[config.mk]
export PLATFORM = asap7
export DESIGN_NAME = uart_rx
export DESIGN_NICKNAME = d
export VERILOG_FILES = /design/src/rtl/uart_pkg.sv /design/src/rtl/uart_sync2.sv /design/src/rtl/uart_rx.sv
export SDC_FILE = /design/constraint.sdc
export NUM_CORES = 1
export LEC_CHECK = 0
export BUFFER_PORTS_ARGS = -buffer_cell BUFx4_ASAP7_75t_R
export CELL_PAD_IN_SITES_DETAIL_PLACEMENT = 1
export CELL_PAD_IN_SITES_GLOBAL_PLACEMENT = 1
export CORE_ASPECT_RATIO = 0.5
export CORE_UTILIZATION = 53
export CORNER = BC
export CTS_BUF_LIST = BUFx4_ASAP7_75t_R BUFx8_ASAP7_75t_R
export CTS_CLUSTER_DIAMETER = 20
export CTS_CLUSTER_SIZE = 14
export DETAILED_ROUTE_END_ITERATION = 10
export PLACE_DENSITY_LB_ADDON = 0.3
export SYNTH_ARGS = -nofsm -noshare
export SYNTH_HDL_FRONTEND = slang
export SYNTH_SLANG_ARGS = --single-unit
export TNS_END_PERCENT = 5
[constraint.sdc]
# times in ps, capacitances in fF
create_clock -name clk -period 401 [get_ports clk]
set_input_delay 40.1 -clock clk [delete_from_list [all_inputs] [get_ports clk]]
set_output_delay 40.1 -clock clk [all_outputs]
set_load 3 [all_outputs]
[src/rtl/uart_pkg.sv]
// Shared UART definitions: receiver state encoding and default oversample ratio.
// Also intended for use by the transmit side.
package uart_pkg;

  typedef enum logic [2:0] {
    IDLE,
    START,
    DATA,
    PARITY,
    STOP
  } rx_state_t;

  localparam int UART_OVERSAMPLE_DEFAULT = 16;

endpackage

[src/rtl/uart_sync2.sv]
// Two-flop synchronizer for a single asynchronous input.
// Both stages reset to RESET_VAL.
module uart_sync2 #(
  parameter logic RESET_VAL = 1'b1
) (
  input  logic clk,
  input  logic rst_n,
  input  logic d,
  output logic q
);

  logic meta;

  always_ff @(posedge clk or negedge rst_n) begin
    if (!rst_n) begin
      meta <= RESET_VAL;
      q    <= RESET_VAL;
    end else begin
      meta <= d;
      q    <= meta;
    end
  end

endmodule

[src/rtl/uart_rx.sv]
// Oversampling UART receiver, LSB first, one stop bit.
// Define UART_PARITY_EN to add a parity bit (PARITY_ODD selects odd parity).
module uart_rx
  import uart_pkg::*;
#(
  parameter int DATA_BITS  = 8,
  parameter int OVERSAMPLE = UART_OVERSAMPLE_DEFAULT
`ifdef UART_PARITY_EN
  ,
  parameter bit PARITY_ODD = 1'b0
`endif
) (
  input  logic                 clk,
  input  logic                 rst_n,
  input  logic                 tick,
  input  logic                 rxd,
  output logic [DATA_BITS-1:0] data,
  output logic                 valid,
  output logic                 frame_err,
  output logic                 parity_err,
  output logic                 busy
);

  localparam int TW = $clog2(OVERSAMPLE);
  localparam int BW = $clog2(DATA_BITS + 1);
  localparam logic [TW-1:0] HALF_LAST = TW'(OVERSAMPLE / 2 - 1);
  localparam logic [TW-1:0] BIT_LAST  = TW'(OVERSAMPLE - 1);
  localparam logic [BW-1:0] BITS_LAST = BW'(DATA_BITS - 1);

  rx_state_t            state, state_next;
  logic [TW-1:0]        tick_cnt, tick_cnt_next;
  logic [BW-1:0]        bit_cnt, bit_cnt_next;
  logic [DATA_BITS-1:0] shreg, shreg_next;
  logic [DATA_BITS-1:0] data_next;
  logic                 valid_next, frame_err_next;
  logic                 rx_sync, rx_prev;

  uart_sync2 #(.RESET_VAL(1'b1)) u_sync (
    .clk   (clk),
    .rst_n (rst_n),
    .d     (rxd),
    .q     (rx_sync)
  );

  always_ff @(posedge clk or negedge rst_n) begin
    if (!rst_n) rx_prev <= 1'b1;
    else        rx_prev <= rx_sync;
  end

`ifdef UART_PARITY_EN
  logic par_bad, par_bad_next, parity_err_next;
`endif

  always_comb begin
    state_next     = state;
    tick_cnt_next  = tick_cnt;
    bit_cnt_next   = bit_cnt;
    shreg_next     = shreg;
    data_next      = data;
    valid_next     = 1'b0;
    frame_err_next = 1'b0;
`ifdef UART_PARITY_EN
    par_bad_next    = par_bad;
    parity_err_next = 1'b0;
`endif
    case (state)
      IDLE: begin
        // Only a real high-to-low transition starts a frame; a held-low line does not.
        if (rx_prev && !rx_sync) begin
          state_next    = START;
          tick_cnt_next = '0;
        end
      end
      START: begin
        if (tick) begin
          if (tick_cnt == HALF_LAST) begin
            tick_cnt_next = '0;
            if (!rx_sync) begin
              state_next   = DATA;
              bit_cnt_next = '0;
            end else begin
              state_next = IDLE;
            end
          end else begin
            tick_cnt_next = tick_cnt + 1'b1;
          end
        end
      end
      DATA: begin
        if (tick) begin
          if (tick_cnt == BIT_LAST) begin
            tick_cnt_next = '0;
            shreg_next    = {rx_sync, shreg[DATA_BITS-1:1]};
            bit_cnt_next  = bit_cnt + 1'b1;
            if (bit_cnt == BITS_LAST) begin
`ifdef UART_PARITY_EN
              state_next = PARITY;
`else
              state_next = STOP;
`endif
            end
          end else begin
            tick_cnt_next = tick_cnt + 1'b1;
          end
        end
      end
`ifdef UART_PARITY_EN
      PARITY: begin
        if (tick) begin
          if (tick_cnt == BIT_LAST) begin
            tick_cnt_next = '0;
            par_bad_next  = rx_sync ^ (^shreg) ^ PARITY_ODD;
            state_next    = STOP;
          end else begin
            tick_cnt_next = tick_cnt + 1'b1;
          end
        end
      end
`endif
      STOP: begin
        if (tick) begin
          if (tick_cnt == BIT_LAST) begin
            // Leave for IDLE right at mid-stop so a following start edge is not missed.
            tick_cnt_next = '0;
            state_next    = IDLE;
            if (!rx_sync) begin
              frame_err_next = 1'b1;
`ifdef UART_PARITY_EN
            end else if (par_bad) begin
              parity_err_next = 1'b1;
`endif
            end else begin
              valid_next = 1'b1;
              data_next  = shreg;
            end
          end else begin
            tick_cnt_next = tick_cnt + 1'b1;
          end
        end
      end
      default: state_next = IDLE;
    endcase
  end

  always_ff @(posedge clk or negedge rst_n) begin
    if (!rst_n) begin
      state     <= IDLE;
      tick_cnt  <= '0;
      bit_cnt   <= '0;
      shreg     <= '0;
      data      <= '0;
      valid     <= 1'b0;
      frame_err <= 1'b0;
    end else begin
      state     <= state_next;
      tick_cnt  <= tick_cnt_next;
      bit_cnt   <= bit_cnt_next;
      shreg     <= shreg_next;
      data      <= data_next;
      valid     <= valid_next;
      frame_err <= frame_err_next;
    end
  end

`ifdef UART_PARITY_EN
  always_ff @(posedge clk or negedge rst_n) begin
    if (!rst_n) begin
      par_bad    <= 1'b0;
      parity_err <= 1'b0;
    end else begin
      par_bad    <= par_bad_next;
      parity_err <= parity_err_next;
    end
  end
`else
  assign parity_err = 1'b0;
`endif

  assign busy = (state != IDLE);

endmodule

==> results of run 1 <==
==> metrics by stage <==
step | hold slack (ps) | setup slack (ps) | cells | utilization
after CTS | 1.048 | 165.0 | 247 | 0.6374
after global placement | 30.95 | 193.8 | 239 | 0.6208
after global routing | 7.517 | 157.9 | 248 | 0.6391
final | 7.544 | 164.4 | 248 | 0.6391
after floorplan | 14.31 | 206.7 | 202 | -
after detailed placement | 31.34 | 186.7 | 239 | 0.6208
==> layer usage <==
layer  GRT usage  routed length (um)  up-vias
M5       0.02204                   8        0
M1             -                   -      619
M2        0.1503                 165      905
M6             0                   0        0
M4       0.02568                  27       12
M7             0                   0        -
M3        0.1441                 194       51
==> flip-flops by register name, summed over array words and instances, names as in the netlist <==
signal and count:
data 8, shreg 8, bit_cnt 4, tick_cnt 4, state 3, frame_err 1
rx_prev 1, u_sync.meta 1, u_sync.q 1, valid 1
==> worst reg2reg max path, stage delays in order, from the launching register on <==
cell and delay (ps):
DFFASRHQNx1 68, INVx1 32, AO221x1 31, AND4x1 31, AND5x1 32, AO21x1 13
==> power by group <==
part / internal (uW) / leakage (uW) / switching, uW
combinational: 80.1 / 0.00960 / 88.0
sequential: 124 / 0.00382 / 32.2
clock: 33.5 / 0.000527 / 44.9
total: 237 / 0.0140 / 165
==> area by class of cell <==
class | instances | share of cell area
Clock inverter | 3 | 0.007800
Clock buffer | 5 | 0.01820
Sequential cell | 32 | 0.4327
Tie cell | 33 | 0.05148
Inverter | 26 | 0.04056
Timing Repair Buffer | 15 | 0.05356
Tap cell | 34 | 0.03536
Multi-Input combinational cell | 100 | 0.3604
==> cells by family (layout without fill, tap and decap cells) <==
family | Yosys count | count (layout) | share of synthesized area
other cells | 2 | 33 | 0.003567
fa+ha+maj | 1 | 1 | 0.005351
compound gates | 41 | 41 | 0.1766
buf+inv | 37 | 49 | 0.08977
flops | 32 | 32 | 0.4946
simple gates | 58 | 58 | 0.2301
==> placed cells by master (no fill, tap or decap), types with 4 or more instances in the layout <==
master and n:
TIEHIx1 32, BUFx4 19, DFFASRHQNx1 32, OR3x1 4, AND2x2 10, INVx1 26
NAND2x1 12, OA21x2 13, AO21x1 13, OR4x1 5, AND4x1 8, AOI21x1 10
AND3x1 6
==> how the worst max path moves through the flow <==
stage,endpoint,slack (ps),depth (start not counted)
floorplan,data[0],207,5
global placement,tick_cnt[2],194,5
detailed placement,tick_cnt[2],187,5
CTS,busy,165,3
global route,busy,158,3
finish,busy,164,3
==> metrics.txt, run 1 <==
max-cap viol count=0; Hold Buf Count CTS=0; Root Buffer=BUFx4; R2R Path End=tick_cnt[2]; CTS tree=done; Max stage delay on crit path=67 ps; CP Launch Type=flip-flop; IO Pins=16; H-tree Lvls=2; post-layout net count=about 220; Fin. Hold Viols=0; Area Overhead vs Synth=14.33%; setup repair bufs after CTS=0; clk_skew=roughly 2.2 ps; largest cells by area after synthesis=DFFASRHQNx1 49%, OA21x2 5.4%, AOI21x1 4.8%, AO21x1 4.6%, INVx1 4.6%; top cell type's share of synthesized area=0.4946; status=finished clean; leakage=0.01395 uW; DRT iter0 DRCs=72; CP Cell Sequence=INVx1 > OR2x2 > BUFx4; vias in the first global route=1549; Final Critical Period=236.6 ps; Cell Area, Synth=24.52 um2; power per standard cell area=roughly 14000 nW/um2; worst-skew pair later-pin latency=41 ps; die area=approximately 80 um2; Cells after Synth=171; core area=roughly 44 um2; via count=1587; CP max stage cell=DFFASRHQNx1; CTS buffer count=5; CP top delay family=flip-flops; global route overflow=0; FFs w/ async S/R, synth=1.000; Fill cells=329; Seq/Total Area, Yosys=0.4946; CP Data Required Time=361 ps; IO Port Bufs=14; flops & latches, synth=32; layout cell share with drive strength beyond 1=0.2570; Worst Setup End Kind=primary output; Starting Density=0.5590; endpoints failing setup=0; die width=~12 um; Mapped Avg Cell Area=between 0.1 and 0.15 um2; Finished Cell Area=28.04 um2; FF-to-FF path depth=5; Hold Crit Class=input pin to asynchronous set/reset pin; wirelength, routed=approximately 400 um; yosys warns=1; unrepaired setup endpoints after global routing=false; Synth Flop Type=DFFASRHQNx1; fmax=4227 MHz; Tightest Pin Transition=66.52 ps; drt pass-1 iters=3; Critical Path AT=197 ps; clk slew on worst S/H paths=around 16 ps; Critical R2R Launch=state[2]; Cell Rows=17; peak supply drop=0.003534 V; clk sink count=32; Power Total=402.5 uW; antenna cells=0; buffer and inverter count on the worst path=2; FF/Latch Area=around 12 um2; Crit. Startpoint=state[0]; area post-placement=~27 um2; Routed WL per cell=around 1.6 um; DRC errors left=0; post-detail-place hpwl=292.8 um; count leader, synth=DFFASRHQNx1; Max-slew headroom=0.7921; Placer Congestion=0.4923; CTS Buffer Depth=2; largest net degree at the start of global routing=33; Yosys cell types=30; Post-CTS Resized=0; die height=6.810 um; r2r setup slk=~180 ps; crit share post-route=0.5900; antenna-violating nets left=0; Post-synth top cells=32 x DFFASRHQNx1, 26 x INVx1, 13 x AO21x1, 13 x OA21x2, 12 x NAND2x1; first-pass GRT wire length=691 um; final setup TNS=0 ps; crit-path max FO=10; Final Max Slew Viols=0; gr usage total=0.06990; crit path kind=flip-flop to primary output; vias per cell=between 6 and 7; biggest area consumer among synthesized cells=DFFASRHQNx1; area of the multi-input gates=10.10 um2
No activity file was read; power rests on OpenSTA's default activity.
==> run 2, diff against run 1 <==
- CORE_UTILIZATION: 53 -> 45
- clock period: 401 -> 190 ps (I/O delays scaled with it)
==> metrics.txt, run 2 (same netlist as run 1, synthesis figures left out) <==
CTS buffer count=5 (unchanged); DRT iter0 DRCs=56 (-22%); NetSw=363.7 uW (+120%); endpoints failing setup=0 (unchanged); first-pass GRT wire length=755 um (+9.3%); Critical Path AT=214 ps (+17 ps); crit path kind=flip-flop to flip-flop; FF/Latch Area=12.13 um2 (unchanged); Fin. Hold Viols=0 (unchanged); Top Registers=data x8, shreg x8; gr usage total=0.06633 (-0.003567); die width=12.44 um (+7.1%); wirelength, routed=437 um (+10%); DRC errors left=0 (unchanged); antenna cells=0 (unchanged); Cells after DPL=257 (+7.5%); die height=7.220 um (+6.0%); worst-skew pair later-pin latency=40 ps (about the same); CP Launch Type=flip-flop; Area Overhead vs Synth=21.58%; CP Data Required Time=217 ps (-144 ps); max-cap viol count=0 (unchanged); clk sink count=32 (unchanged); drt pass-1 iters=3 (unchanged); CTS tree=done; logic gate share of total power=0.515 (+0.098); sequential power share=0.306 (-0.082); H-tree Lvls=2 (unchanged); core area=53.19 um2 (+21%); fmax=5362 MHz; power share of the clock group=0.179 (-0.016); Final Critical Period=between 150 and 200 ps; Cell Rows=19 (+2); largest net degree at the start of global routing=33 (unchanged); IO Port Bufs=14 (unchanged); IO Pins=16 (unchanged); unrepaired setup endpoints after global routing=true; Max-slew headroom=0.8036 (+0.01146); area of the multi-input gates=10.10 um2 (unchanged); antenna-violating nets left=0 (unchanged); CTS Buffer Depth=2 (unchanged); layout cell share with drive strength beyond 1=0.3147 (+0.05765); via count=1662 (+4.7%); vias in the first global route=1685 (+8.8%); post-detail-place hpwl=336.4 um (+15%); crit-path max FO=17 (+7); post-layout net count=235 (+8.3%); peak supply drop=0.01048 V (+200%); leakage=0.01563 uW (+12%); Pint=570.8 uW (+140%); vias per cell=6.156 (-3.8%); Tightest Pin Transition=62.86 ps (-3.667 ps); power per standard cell area=31340 nW/um2 (+120%); post-route insts no fill=270 (+8.9%); global route overflow=0 (unchanged); clk_skew=2.191 ps (+0.005610 ps); switch share=0.3892 (-0.02091); Final Max Slew Viols=0 (unchanged); Hold Slack=5.957 ps (-1.587 ps); Routed WL per cell=1.619 um (+1.4%); die area=89.82 um2 (+14%); status=finished clean; Worst Setup End Kind=flip-flop; crit share post-route=0.9815; Root Buffer=BUFx4; Hold Crit Class=input pin to flip-flop; most frequent cells in the layout=32 x DFFASRHQNx1, 32 x TIEHIx1, 26 x INVx1; Placer Congestion=0.5375 (+9.2%); Starting Density=0.4611 (-0.09792); Fill cells=396 (+20%); clk slew on worst S/H paths=15 ps (about the same)
==> run 2: critical path, stage by stage (launching register included) <==
cell and delay [ps]:
DFFASRHQNx1 44, OR4x1 36, OR4x2 38, NOR2x2 28, OA21x2 24
==> run 2: what timing repair did <==
action / CTS / global route
resized for setup: 0 / 1
endpoints found under the hold margin: 33 / 3
hold buffers: 3 / 1
pin swaps: 0 / 1
setup buffers: 1 / 0
endpoints found under the setup margin: 1 / 5
==> run 2: routing by layer <==
| metal | routed length (um) | part of all wire | GRT usage |
|---|---|---|---|
| M7 | 0 | 0 | 0 |
| M6 | 0 | 0 | 0 |
| M5 | 17 | 0.039 | 0.02516 |
| M4 | 33 | 0.076 | 0.02354 |
| M3 | 221 | 0.51 | 0.1382 |
| M2 | 164 | 0.38 | 0.1382 |
==> run 2: path summary, 6_finish.rpt <==
path | start | end | slack (ps) | cells after the start
max | tick_cnt[2] | data[1] | 4 | 4
max in group asynchronous | rst_n | u_sync.q | 144 | 3
max reg2reg | tick_cnt[2] | data[1] | 4 | 4
min in group asynchronous | rst_n | data[0] | 11 | 3
min reg2reg | u_sync.meta | u_sync.q | 31 | 1
min | rxd | u_sync.meta | 6 | 3
==> run 2: layout make-up <==
type / instances / area share
clock buffers: 6 / 0.02054
clock inverters: 2 / 0.004401
inverters: 26 / 0.03814
multi-input cells: 100 / 0.3389
flip-flops and latches: 32 / 0.4068
well taps: 38 / 0.03716
tie cells: 33 / 0.04841
repair buffers: 33 / 0.1056
==> run 2: power by group through the flow <==
| stage | registers [uW] | logic [uW] | clock network (uW) |
|---|---|---|---|
| after global routing | 289 | 502 | 179 |
| after detailed placement | 292 | 467 | 0 |
| after CTS | 286 | 478 | 170 |
| final | 286 | 481 | 167 |
| after global placement | 291 | 459 | 0 |
| after floorplan | 293 | 370 | 0 |
==> run 2: through the flow <==
step	total power, uW	util	TNS [ps]	area (um2)	setup slack (ps)
global placement	750.1	0.5384	0	28.64	7.740
global route	969.3	0.5606	-0.3402	29.82	-0.3177
finish	934.5	0.5606	0	29.82	3.515
CTS	934.4	0.5581	0	29.68	2.727
detailed placement	758.4	0.5384	0	28.64	5.099
floorplan	663.2	-	-24.21	25.88	-3.026
==> run 3, diff against run 2 <==
- CELL_PAD_IN_SITES_DETAIL_PLACEMENT: 1 -> unset
- CELL_PAD_IN_SITES_GLOBAL_PLACEMENT: 1 -> unset
- CORE_UTILIZATION: 45 -> 53
- CTS_BUF_LIST: BUFx4_ASAP7_75t_R BUFx8_ASAP7_75t_R -> unset
==> metrics.txt, run 3 (same netlist as run 1, synthesis figures left out) <==
Cell Rows=17 (-2); wirelength, routed=410 um (-6.2%); CP Data Required Time=215 ps (-2 ps); Placer Congestion=0.4998 (-7.0%); DRC errors left=0 (unchanged); most frequent cells in the layout=32 x DFFASRHQNx1, 32 x TIEHIx1, 26 x INVx1; worst-skew pair later-pin latency=38 ps (-2 ps); max-cap viol count=0 (unchanged); Fill cells=239 (-40%); antenna-violating nets left=0 (unchanged); antenna cells=0 (unchanged); Hold Slack=7.161 ps (+1.205 ps); die width=11.62 um (-6.6%); post-route insts no fill=273 (+1.1%); crit share post-route=1.004 (+0.02263); Area Overhead vs Synth=23.90%; Critical R2R Launch=state[1]; Max-slew headroom=0.7810 (-0.02257); die height=6.810 um (-5.7%); IO Port Bufs=14 (unchanged); endpoints failing setup=1 (+1); leakage=0.01660 uW (+6.2%); layout cell share with drive strength beyond 1=0.3473 (+0.03263); failing checks=setup timing; CTS tree=done; vias per cell=6.414 (+4.2%); status=finished with violations; Fin. Hold Viols=0 (unchanged); R2R Path End=tick_cnt[2]; vias in the first global route=1575 (-6.5%); power per standard cell area=31270 nW/um2 (-0.23%); via count=1751 (+5.4%); CTS buffer count=5 (unchanged); largest net degree at the start of global routing=33 (unchanged); clk slew on worst S/H paths=21 ps (+6 ps); Critical Path AT=216 ps (+2 ps); Tightest Pin Transition=70.08 ps (+7.222 ps); post-detail-place hpwl=298.1 um (-11%); unrepaired setup endpoints after global routing=true; crit-path max FO=7 (-10); gr usage total=0.06909 (+0.002756); CTS Buffer Depth=2 (unchanged); core area=43.87 um2 (-18%); Crit. Startpoint=state[1]; global route overflow=0 (unchanged); DRT iter0 DRCs=27 (-52%); Worst Setup End Kind=flip-flop; r2r setup slk=-0.8 ps (-4 ps); Cells after DPL=256 (-0.39%); IO Pins=16 (unchanged); worst hold start=rxd; first-pass GRT wire length=684 um (-9.4%); die area=79.13 um2 (-12%); Final Critical Period=190.8 ps (+4.299 ps); clk_skew=3.298 ps (+1.108 ps); Routed WL per cell=1.502 um (-7.2%); Hold Crit Class=input pin to flip-flop; post-layout net count=242 (+3.0%); FF-to-FF path depth=6 (+2); H-tree Lvls=2 (unchanged); fmax=5242 MHz (-2.3%); crit path kind=flip-flop to flip-flop; peak supply drop=0.008657 V (-17%); Starting Density=0.5590 (+0.09792); drt pass-1 iters=3 (unchanged); Critical Path End=tick_cnt[2]; clk sink count=32 (unchanged); Root Buffer=BUFx2; Top Registers=data x8, shreg x8; Setup WS post-layout=-0.7840 ps (-4.299 ps); CP Launch Type=flip-flop; Final Max Slew Viols=0 (unchanged)
==> run 3: per-layer routing <==
metal | GRT usage | vias to the layer above | part of all wire | wire [um]
M7 | 0 | - | 0 | 0
M6 | 0 | 0 | 0 | 0
M1 | - | 669 | - | -
M2 | 0.1450 | 972 | 0.35 | 145
M3 | 0.1450 | 96 | 0.53 | 216
M5 | 0.01856 | 0 | 0.020 | 8
M4 | 0.02920 | 14 | 0.098 | 40
==> run 3: final cells by class <==
cell class / count / area (um2) / share of cell area
multi-input combinational: 100 / 10.24 / 0.3369
clock inverter: 1 / 0.07290 / 0.002399
sequential: 32 / 12.13 / 0.3992
timing repair buffer: 40 / 3.703 / 0.1219
inverter: 26 / 1.137 / 0.03743
tie: 33 / 1.443 / 0.04750
clock buffer: 7 / 0.6707 / 0.02207
tap: 34 / 0.9914 / 0.03263
==> run 3: report_power, final <==
group	total (uW)	leakage, uW	switching [uW]	internal, uW
Sequential	288	0.00382	28.1	260
Combinational	494	0.0122	250	244
Clock	168	0.000538	87.5	80.2
==> run 3: worst max-delay path: stages (launching register included) <==
cell	delay, ps
DFFASRHQNx1	55
BUFx3	19
BUFx3	16
OR4x1	13
AND4x2	30
AND5x1	31
AO21x1	13
==> run 3: per-stage QoR <==
stage	area (um2)	setup WS (ps)	total power (uW)	TNS (ps)	util
floorplan	25.88	-3.026	663.2	-24.21	-
detailed placement	28.78	-0.5592	744.1	-0.5592	0.6560
global route	30.38	-2.612	976.9	-4.483	0.6926
global placement	28.78	4.508	736.2	0	0.6560
finish	30.38	-0.7840	950.1	-0.7840	0.6926
CTS	30.20	0.3755	938.0	0	0.6883
==> run 3: how the worst min path moves through the flow <==
| stage | to | slack, ps | depth (start not counted) |
|---|---|---|---|
| after floorplan | rx_prev | -7 | 0 |
| after global placement | u_sync.meta | 25 | 1 |
| after detailed placement | u_sync.meta | 25 | 1 |
| after CTS | bit_cnt[0] | 0.6 | 2 |
| after global routing | u_sync.meta | 6 | 3 |
| final | u_sync.meta | 7 | 3 |
==> run 3: what timing repair did <==
| action | CTS | global route |
|---|---|---|
| pin swaps | 2 | 1 |
| endpoints found under the hold margin | 33 | 1 |
| hold buffers | 3 | 1 |
| setup buffers | 4 | 1 |
| gates resized for setup | 2 | 2 |
| setup endpoints to repair | 14 | 16 |
